[config.mk]
export PLATFORM = asap7
export DESIGN_NAME = floo_axis_noc_rx_demux
export DESIGN_NICKNAME = d
export VERILOG_FILES = /design/src/rtl/floo_axis_rx_pkg.sv /design/src/rtl/floo_axis_rx_class_fifo.sv /design/src/rtl/floo_axis_noc_rx_demux.sv
export SDC_FILE = /design/constraint.sdc
export NUM_CORES = 1
export LEC_CHECK = 0
export ABC_CLOCK_PERIOD_IN_PS = 305
export BUFFER_PORTS_ARGS = -buffer_cell BUFx2_ASAP7_75t_R
export CORE_UTILIZATION = 58
export CORNER = TC
export CTS_CLUSTER_SIZE = 28
export DETAILED_ROUTE_END_ITERATION = 10
export HOLD_SLACK_MARGIN = 10.0
export PLACE_DENSITY = 0.84
export SLEW_MARGIN = 15
export SYNTH_ARGS = -nofsm -noshare
export SYNTH_HDL_FRONTEND = slang
export SYNTH_SLANG_ARGS = --single-unit
[constraint.sdc]
# times in ps, capacitances in fF
create_clock -name clk_i -period 305 [get_ports clk_i]
set_input_delay 45.75 -clock clk_i [delete_from_list [all_inputs] [get_ports clk_i]]
set_output_delay 45.75 -clock clk_i [all_outputs]
set_load 0.5 [all_outputs]
[src/rtl/floo_axis_rx_pkg.sv]
// floo_axis_rx_pkg
// Shared definitions for the receive-side AXIS-to-NoC demultiplexer.
//   cls_e          : traffic class of a beat / credit (ClsRsp = 0, ClsReq = 1)
//   flit_payload_t : layout of one AXIS beat, {hdr, flit_data}, at the default width
//   pend_w()       : width of a counter that must hold the values 0..depth
package floo_axis_rx_pkg;

   localparam int unsigned FlitDataWidthDefault = 64;

   typedef enum logic {
      ClsRsp = 1'b0,
      ClsReq = 1'b1
   } cls_e;

   typedef struct packed {
      logic                            hdr;
      logic [FlitDataWidthDefault-1:0] flit_data;
   } flit_payload_t;

   // A pending-credit counter can reach depth itself, so it needs one extra value
   function automatic int unsigned pend_w(input int unsigned depth);
      return $clog2(depth + 1);
   endfunction

endpackage

[src/rtl/floo_axis_rx_class_fifo.sv]
// floo_axis_rx_class_fifo
// Non-fall-through synchronous FIFO holding the flits of one traffic class.
// A push is visible at the head one cycle later. A push into a full FIFO is
// taken only when a pop frees a slot in the same cycle; otherwise it is
// dropped and flagged on drop_o.
// Ports:
//   clk_i, rst_i      : clock, synchronous active-high reset (empties the FIFO)
//   push_i            : write request
//   push_data_i       : write data
//   full_o            : registered full state
//   drop_o            : push refused this cycle (full and no pop)
//   pop_valid_o       : head flit valid
//   pop_ready_i       : consumer accepts the head flit
//   pop_data_o        : head flit, stable while stalled
module floo_axis_rx_class_fifo
   import floo_axis_rx_pkg::*;
#(
   parameter int unsigned Width = 64,
   parameter int unsigned Depth = 4
) (
   input  logic             clk_i,
   input  logic             rst_i,
   input  logic             push_i,
   input  logic [Width-1:0] push_data_i,
   output logic             full_o,
   output logic             drop_o,
   output logic             pop_valid_o,
   input  logic             pop_ready_i,
   output logic [Width-1:0] pop_data_o
);

   localparam int unsigned PtrW = (Depth > 1) ? $clog2(Depth) : 1;
   localparam int unsigned CntW = pend_w(Depth);
   localparam logic [PtrW-1:0] LastPtr = PtrW'(Depth - 1);
   localparam logic [CntW-1:0] FullCnt = CntW'(Depth);

   logic [Width-1:0] r_mem [Depth];
   logic [PtrW-1:0]  r_wrPtr;
   logic [PtrW-1:0]  r_rdPtr;
   logic [CntW-1:0]  r_count;
   logic             w_full;
   logic             w_push;
   logic             w_pop;

   assign w_full      = (r_count == FullCnt);
   assign w_pop       = (r_count != '0) && pop_ready_i;
   assign w_push      = push_i && (!w_full || w_pop);
   assign full_o      = w_full;
   assign drop_o      = push_i && w_full && !w_pop;
   assign pop_valid_o = (r_count != '0);
   assign pop_data_o  = r_mem[r_rdPtr];

   // Pointers wrap explicitly so non-power-of-two depths work; a simultaneous
   // push and pop leaves the occupancy unchanged, including when full.
   always_ff @(posedge clk_i) begin
      if (rst_i) begin
         r_wrPtr <= '0;
         r_rdPtr <= '0;
         r_count <= '0;
      end else begin
         if (w_push) begin
            r_wrPtr <= (r_wrPtr == LastPtr) ? '0 : r_wrPtr + 1'b1;
         end
         if (w_pop) begin
            r_rdPtr <= (r_rdPtr == LastPtr) ? '0 : r_rdPtr + 1'b1;
         end
         case ({w_push, w_pop})
            2'b10:   r_count <= r_count + 1'b1;
            2'b01:   r_count <= r_count - 1'b1;
            default: r_count <= r_count;
         endcase
      end
   end

   // Storage needs no reset; occupancy alone decides what is valid.
   always_ff @(posedge clk_i) begin
      if (w_push) begin
         r_mem[r_wrPtr] <= push_data_i;
      end
   end

endmodule

[src/rtl/floo_axis_noc_rx_demux.sv]
// floo_axis_noc_rx_demux
// Receive-side AXIS-to-NoC demultiplexer. Each AXIS beat {hdr, flit_data} is
// steered into the request FIFO (hdr = 1) or the response FIFO (hdr = 0); the
// two classes drain independently to the local NoC.
// Configuration macro FLOO_AXIS_RX_CREDIT_EN:
//   defined   : tready is always high outside reset, beats hitting a full FIFO
//               are dropped and set overflow_o, freed slots are returned as
//               credits with round-robin class selection.
//   undefined : tready follows the full state of the FIFO picked by hdr;
//               overflow and the credit port are tied low.
// Ports:
//   clk_i, rst_i                          : clock, synchronous active-high reset
//   axis_tvalid_i/axis_tready_o/axis_tdata_i : incoming AXIS beats
//   req_valid_o/req_ready_i/req_data_o    : request flit channel
//   rsp_valid_o/rsp_ready_i/rsp_data_o    : response flit channel
//   credit_valid_o/credit_ready_i         : credit token handshake
//   credit_cls_o                          : credit class, 1 = req, 0 = rsp
//   overflow_o                            : sticky write-to-full error
module floo_axis_noc_rx_demux
   import floo_axis_rx_pkg::*;
#(
   parameter int unsigned FlitDataWidth = 64,
   parameter int unsigned ReqDepth      = 4,
   parameter int unsigned RspDepth      = 4
) (
   input  logic                     clk_i,
   input  logic                     rst_i,
   input  logic                     axis_tvalid_i,
   output logic                     axis_tready_o,
   input  logic [FlitDataWidth:0]   axis_tdata_i,
   output logic                     req_valid_o,
   input  logic                     req_ready_i,
   output logic [FlitDataWidth-1:0] req_data_o,
   output logic                     rsp_valid_o,
   input  logic                     rsp_ready_i,
   output logic [FlitDataWidth-1:0] rsp_data_o,
   output logic                     credit_valid_o,
   input  logic                     credit_ready_i,
   output logic                     credit_cls_o,
   output logic                     overflow_o
);

   logic                     w_hdr;
   logic [FlitDataWidth-1:0] w_flit;
   logic                     w_tready;
   logic                     w_accept;
   logic                     w_reqFull;
   logic                     w_rspFull;
   logic                     w_reqDrop;
   logic                     w_rspDrop;
   logic                     w_reqHeadValid;
   logic                     w_rspHeadValid;
   logic [FlitDataWidth-1:0] w_reqHeadData;
   logic [FlitDataWidth-1:0] w_rspHeadData;
   logic                     w_reqPop;
   logic                     w_rspPop;

   assign w_hdr  = axis_tdata_i[FlitDataWidth];
   assign w_flit = axis_tdata_i[FlitDataWidth-1:0];

`ifdef FLOO_AXIS_RX_CREDIT_EN
   assign w_tready = 1'b1;
`else
   // Only registered full state and hdr feed tready, never the NoC readies
   assign w_tready = w_hdr ? !w_reqFull : !w_rspFull;
`endif

   // Every output is forced low while reset is asserted
   assign axis_tready_o = w_tready && !rst_i;
   assign w_accept      = axis_tvalid_i && axis_tready_o;

   assign req_valid_o = w_reqHeadValid && !rst_i;
   assign rsp_valid_o = w_rspHeadValid && !rst_i;
   assign req_data_o  = rst_i ? '0 : w_reqHeadData;
   assign rsp_data_o  = rst_i ? '0 : w_rspHeadData;
   assign w_reqPop    = req_valid_o && req_ready_i;
   assign w_rspPop    = rsp_valid_o && rsp_ready_i;

   floo_axis_rx_class_fifo #(
      .Width (FlitDataWidth),
      .Depth (ReqDepth)
   ) u_reqFifo (
      .clk_i       (clk_i),
      .rst_i       (rst_i),
      .push_i      (w_accept && w_hdr),
      .push_data_i (w_flit),
      .full_o      (w_reqFull),
      .drop_o      (w_reqDrop),
      .pop_valid_o (w_reqHeadValid),
      .pop_ready_i (w_reqPop),
      .pop_data_o  (w_reqHeadData)
   );

   floo_axis_rx_class_fifo #(
      .Width (FlitDataWidth),
      .Depth (RspDepth)
   ) u_rspFifo (
      .clk_i       (clk_i),
      .rst_i       (rst_i),
      .push_i      (w_accept && !w_hdr),
      .push_data_i (w_flit),
      .full_o      (w_rspFull),
      .drop_o      (w_rspDrop),
      .pop_valid_o (w_rspHeadValid),
      .pop_ready_i (w_rspPop),
      .pop_data_o  (w_rspHeadData)
   );

`ifdef FLOO_AXIS_RX_CREDIT_EN
   localparam int unsigned ReqPendW = pend_w(ReqDepth);
   localparam int unsigned RspPendW = pend_w(RspDepth);
   localparam logic [ReqPendW-1:0] ReqPendMax = ReqPendW'(ReqDepth);
   localparam logic [RspPendW-1:0] RspPendMax = RspPendW'(RspDepth);

   logic [ReqPendW-1:0] r_reqPend;
   logic [RspPendW-1:0] r_rspPend;
   cls_e                r_rrPtr;
   cls_e                r_heldCls;
   logic                r_hold;
   logic                r_overflow;
   cls_e                w_credCls;
   logic                w_credValid;
   logic                w_credHs;
   logic                w_reqCredHs;
   logic                w_rspCredHs;

   assign w_credValid = (r_reqPend != '0) || (r_rspPend != '0);

   // A stalled offer keeps its class; only a handshake decrements a counter,
   // so the held class is guaranteed to still have a pending credit.
   always_comb begin
      w_credCls = ClsRsp;
      if (r_hold) begin
         w_credCls = r_heldCls;
      end else if ((r_reqPend != '0) && (r_rspPend != '0)) begin
         w_credCls = r_rrPtr;
      end else if (r_reqPend != '0) begin
         w_credCls = ClsReq;
      end
   end

   assign credit_valid_o = w_credValid && !rst_i;
   assign credit_cls_o   = (w_credCls == ClsReq) && !rst_i;
   assign overflow_o     = r_overflow && !rst_i;
   assign w_credHs       = credit_valid_o && credit_ready_i;
   assign w_reqCredHs    = w_credHs && (w_credCls == ClsReq);
   assign w_rspCredHs    = w_credHs && (w_credCls == ClsRsp);

   // Pending counters, round-robin pointer, stall hold and sticky overflow.
   // A pop and a credit of the same class in one cycle cancel out.
   always_ff @(posedge clk_i) begin
      if (rst_i) begin
         r_reqPend  <= '0;
         r_rspPend  <= '0;
         r_rrPtr    <= ClsReq;
         r_heldCls  <= ClsReq;
         r_hold     <= 1'b0;
         r_overflow <= 1'b0;
      end else begin
         if (w_reqPop && !w_reqCredHs && (r_reqPend != ReqPendMax)) begin
            r_reqPend <= r_reqPend + 1'b1;
         end else if (!w_reqPop && w_reqCredHs) begin
            r_reqPend <= r_reqPend - 1'b1;
         end
         if (w_rspPop && !w_rspCredHs && (r_rspPend != RspPendMax)) begin
            r_rspPend <= r_rspPend + 1'b1;
         end else if (!w_rspPop && w_rspCredHs) begin
            r_rspPend <= r_rspPend - 1'b1;
         end
         if (w_credHs) begin
            r_rrPtr <= (w_credCls == ClsReq) ? ClsRsp : ClsReq;
         end
         r_hold    <= w_credValid && !credit_ready_i;
         r_heldCls <= w_credCls;
         if (w_reqDrop || w_rspDrop) begin
            r_overflow <= 1'b1;
         end
      end
   end
`else
   logic w_unusedBits;

   assign w_unusedBits   = credit_ready_i ^ w_reqDrop ^ w_rspDrop ^ w_reqPop ^ w_rspPop;
   assign credit_valid_o = 1'b0;
   assign credit_cls_o   = 1'b0;
   assign overflow_o     = 1'b0;
`endif

endmodule
---- After elaboration in Yosys (flattened, before gate mapping) ----
Memories as Yosys holds them, arrays and structs flattened. A register that Yosys moved wholly into a read port is not among the register bits.
Index checks and enable logic that the tools add are counted.
operators by class
  $add $sub $neg .......................... 8
  equal/unequal tests ..................... 10
  multiplexer cells ....................... 17
  reductions and logical operators ........ 22
operators with widths
  operator               number
  $mux W64               2
  $mux W2                8
  $eq A2 B2 Y1 const B   6
  $logic_and A1 B1 Y1    12
  $pmux W3 S2            2
  $add A2 B1 Y2 const B  4
  $add A3 B1 Y3 const B  2
  $eq A3 B3 Y1 const B   2
  $reduce_bool A3 Y1     2
  $sub A3 B1 Y3 const B  2
  $mux W1                5
  $eq A2 B1 Y1 const B   2
  $logic_not A1 Y1       4
  $reduce_bool A2 Y1     2
  $logic_or A1 B1 Y1     2
storage, ports and cells
  register bits after elaboration ......... 14
  RAM bits ................................ 512
  input bits .............................. 71
  output and inout port bits .............. 134
  word-level logic and storage cells ...... 65
  memories ................................ 2
memory list
  name             words  bits a word  read ports  clocked after Yosys merged registers in  write ports  line                           source
  u_reqFifo.r_mem  4      64           1           1                                        1            floo_axis_rx_class_fifo.sv:37  logic [Width-1:0] r_mem [Depth];
  u_rspFifo.r_mem  4      64           1           1                                        1            floo_axis_rx_class_fifo.sv:37

---- Longest topological paths before layout ----
  depth after elaboration ................. 9
  gate-level depth with buffers ........... 9

---- By module ----
Synthesis repeated with hierarchy kept, for this count alone.
unflattened totals
  cells, all modules ...................... 2942
  area total of the unflattened synthesis .. 363.494 um2
modules (own cells, without submodules)
  module                   times used  cells each  area each (um2)  seq. area each (um2)
  floo_axis_rx_class_fifo  2           1392        174.741          77.274
  floo_axis_noc_rx_demux   1           158         14.011           0.000

---- Worst setup path after synthesis ----
OpenSTA, ideal clock, no wires.
  kind .................................... reg-to-reg
  from .................................... register u_reqFifo.r_count[0]
  to ...................................... register u_reqFifo.r_wrPtr[1]
  library setup time ...................... 17.8 ps
  data arrival time ....................... 252.0 ps
  required time ........................... 287.2 ps
  path slack .............................. 35.2 ps
  cell stages (with the launch flop) ...... 7
  clock period less this slack ............ 269.8 ps
  cells stage by stage .................... DFFHQNx1 -> NAND2x2 -> OR2x2 -> AND4x1 -> BUFx3 -> BUFx3 -> OA21x2
between the ends
  longest elaborated chain between the ends .. 7
ends and longest elaborated chain
  what                    line                                                         source
  from (decl)             floo_axis_rx_class_fifo.sv:40                                logic [CntW-1:0] r_count;
  from (signal assigned)  floo_axis_rx_class_fifo.sv:68                                2'b10: r_count <= r_count + 1'b1;
  from (signal assigned)  floo_axis_rx_class_fifo.sv:69                                2'b01: r_count <= r_count - 1'b1;
  from (signal assigned)  floo_axis_rx_class_fifo.sv:70                                default: r_count <= r_count;
  $eq A3 B3 Y1            floo_axis_rx_class_fifo.sv:45                                assign w_full = (r_count == FullCnt);
  $logic_not A1 Y1        floo_axis_rx_class_fifo.sv:47, floo_axis_noc_rx_demux.sv:65
  $mux W1                 floo_axis_noc_rx_demux.sv:65                                 assign w_tready = w_hdr ? !w_reqFull : !w_rspFull;
  $logic_and A1 B1 Y1     floo_axis_noc_rx_demux.sv:69                                 assign axis_tready_o = w_tready && !rst_i;
  $logic_and A1 B1 Y1     floo_axis_noc_rx_demux.sv:70                                 assign w_accept = axis_tvalid_i && axis_tready_o;
  $logic_and A1 B1 Y1     floo_axis_noc_rx_demux.sv:85                                 .push_i (w_accept && w_hdr),
  $logic_and A1 B1 Y1 *   floo_axis_rx_class_fifo.sv:47                                assign w_push = push_i && (!w_full || w_pop);
  to (signal assigned)    floo_axis_rx_class_fifo.sv:62                                r_wrPtr <= (r_wrPtr == LastPtr) ? '0 : r_wrPtr + 1'b1;
  to (decl)               floo_axis_rx_class_fifo.sv:38                                logic [PtrW-1:0] r_wrPtr;
Every way passes the cells marked *; elsewhere a longest branch is shown, timed or not.
A chain may end at the register's enable or synchronous reset.

==> results.py <==
metrics = {
    "cts": {
        "clock_path_buffers": 3,
        "clkSlewWorstSetupHoldPaths_ps": 24,
        "insertion_delay_ps": 105,
        "ctsHtreeMaxLevel": 1,
        "cts_num_sinks": 530,
        "tritoncts": "done",
        "cts-root-buf": "BUFx8",
        "cts_buffers": 28,
    },
    "cells_and_area": {
        "diodes": 0,
        "syn2layout_area_growth_pct": 14.3,
        "final_area_um2": 412,
        "finalNetCount": 3203,
        "drive_gt1_share_pct": 40.9,
    },
    "yosys": {
        "synth.avg_cell_area_um2": 0.131,
        "synth_most_common_cell": "DFFHQNx1",
        "synth_common_cells": "530 x DFFHQNx1, 516 x NOR2x1, 296 x AO21x1",
        "synth_top_area_share_pct": 42.8,
        "yosys.area.top_type": "DFFHQNx1",
        "ys_types": 29,
        "ys_seq_elements": 530,
        "synth_ff_type": "DFFHQNx1",
        "synthArstFlopShare_pct": 0,
        "synth_area_um2": 361,
        "ys_warn_count": 1,
        "synth-seq-area-share_pct": 42.8,
        "synth_cells": 2756,
        "yosys-top-cells-area": "DFFHQNx1 43%, NOR2x1 13%, OA211x2 8.4%",
    },
    "floorplanning": {
        "initial_utilization_pct": 58.4,
        "die_h_um": 26.9,
        "rows": 92,
        "core_um2": 618,
        "die_area_um2": 726,
        "io_pins": 205,
        "die_w_um": 26.9,
    },
    "drt": {
        "first_iter_violations": 714,
        "detail_route.first_pass.iterations": 4,
        "postRouteAntennaNets": 0,
        "via_count": 24800,
        "wl_um": 7480,
        "drcViolationCount": 0,
        "wl_per_cell_um": 2.24,
        "avgViaCountPerCell": 7.42,
    },
    "place": {
        "dpl_cell_area_um2": 367,
        "port_buffers": 200,
        "dp_slack_ps": 13.3,
        "place.gp.congestion": 0.558,
        "dpl.hpwl_um": 4620,
    },
    "timing": {
        "rsz0062_at_grt": "true",
        "hold_violations": 0,
        "relSlewSlack_pct": 74.1,
        "clock.fmax_ghz": 2.54,
        "finalWorstSetupSlack_ps": -89.0,
        "finalSetupViolations": 132,
        "skew_ps": 14.5,
        "fin_setup_tns_ps": -10283,
        "slew_violations": 0,
        "fin_crit_ps": 394,
        "fin_crit_sh_pct": 129,
        "worstMarginPinSlew_ps": 82.8,
    },
    "min_path": {
        "min_path_type": "in2reg",
    },
    "critical_path": {
        "worstSetupPathType": "reg2out",
        "crit_path_max_fanout": 18,
        "cp-start-kind": "register",
        "endpoint_kind": "primary output",
        "arrival_ps": 348,
        "required_ps": 259,
    },
    "power": {
        "powerDensity_mw_per_mm2": 14400,
        "leakagePower_nw": 420,
        "ir_drop_mv": 6.04,
        "total_power_w": 0.00596,
    },
    "job": {
        "cap_violations": 0,
    },
    "grt": {
        "grt_use_total_pct": 11.9,
        "grt_overflow_total": 0,
        "grt_pass1_wl_um": 11600,
        "grt_max_degree": 42,
        "grt_pass1_vias": 23100,
    },
    "status": {
        "status": "finished, violations left",
        "violations": "negative setup slack",
    },
}
==> area by class of cell <==
type / count / area (um^2)
repair buffers: 562 / 57.5
flip-flops and latches: 530 / 155
clock inverters: 4 / 0.656
multi-input cells: 1735 / 168
inverters: 272 / 12.0
tie cells: 3 / 0.131
fillers: 2743 / 206
well taps: 184 / 5.37
clock buffers: 48 / 13.9
==> cell families after synthesis <==
group | count (synthesis) | share of synthesized area (%)
AO/OA/AOI/OAI | 915 | 25.8
AND/OR/NAND/NOR | 812 | 19.9
flip-flops | 530 | 42.8
buffers and inverters | 490 | 11.1
XOR/XNOR | 8 | 0.356
other | 1 | 0.0121
==> metal layers <==
metal	GRT usage (%)	wire length, um	vias to the layer above
M5	1.71	149	0
M1	-	-	9760
M2	28.8	2730	13300
M6	0	0	0
M4	2.23	876	171
M3	25.1	3720	1474
M7	0	0	-
==> timing repair <==
| action | in CTS | in global routing |
|---|---|---|
| setup endpoints to repair | 129 | 139 |
| hold endpoints to repair | 520 | 11 |
| resized for setup | 123 | 94 |
| pin swaps | 28 | 47 |
| cloned | 18 | 9 |
| hold buffers | 189 | 7 |
| setup buffers | 18 | 11 |
==> layout by cell type, fill, tap and decap left out, types with 2 or more instances in the layout <==
master and count:
AND2x2 6, AND3x1 5, AND3x4 6, AND4x1 5, AO21x1 296, AO21x2 218
AOI21x1 2, BUFx10 10, BUFx12f 45, BUFx16f 30, BUFx2 361, BUFx24 9
BUFx3 82, BUFx4f 10, BUFx6f 60, BUFx8 3, DFFHQNx1 526, DFFHQNx2 2
DFFHQNx3 2, INVx1 269, INVx3 4, NAND2x1 230, NAND2x2 32, NAND3x1 2
NOR2x1 515, OA211x2 261, OA21x2 135, OAI21x1 2, OR3x1 4, OR4x1 2
OR5x1 2, TIELOx1 3, XNOR2x2 7
==> registers in the layout, indices dropped and copies added, names as in the netlist, named ones only <==
signal,count
u_reqFifo.r_mem,256
u_rspFifo.r_mem,256
u_reqFifo.r_count,3
u_rspFifo.r_count,3
u_reqFifo.r_rdPtr,2
u_reqFifo.r_wrPtr,2
u_rspFifo.r_rdPtr,2
u_rspFifo.r_wrPtr,2
==> where the power goes <==
group	total, W	internal [W]	switching [W]	leakage [nW]
clock	0.00171	0.000976	0.000732	22.4
sequential	0.00290	0.00261	0.000290	118
combinational	0.00135	0.000875	0.000472	280
total	0.00596	0.00446	0.00149	420
==> critical path, cell delays in order (launching register included) <==
cell and delay, ps:
DFFHQNx3 79, BUFx6f 31, BUFx12f 36, OA211x2 34
OA21x2 25, BUFx2 18
==> stage by stage <==
stage / cells / util [%] / hold slack, ps
floorplan: 2758 / - / 53.9
global placement: 3037 / 59.4 / 66.7
detailed placement: 3037 / 59.4 / 68.8
CTS: 3311 / 65.5 / 10.0
global route: 3338 / 66.7 / 9.84
finish: 3338 / 66.7 / 11.5
==> worst paths after layout <==
path,from,endpoint,slack (ps),cells after the start
worst max-delay path,register,rsp_data_o[48],-89,5
worst min-delay path,axis_tdata_i[52],u_reqFifo.r_mem[1][52],11,4
worst max register to register,u_reqFifo.r_count[1],u_reqFifo.r_mem[0][35],-1,8
worst min register to register,u_rspFifo.r_rdPtr[1],register,68,2
No activity file was read; power rests on OpenSTA's default activity.
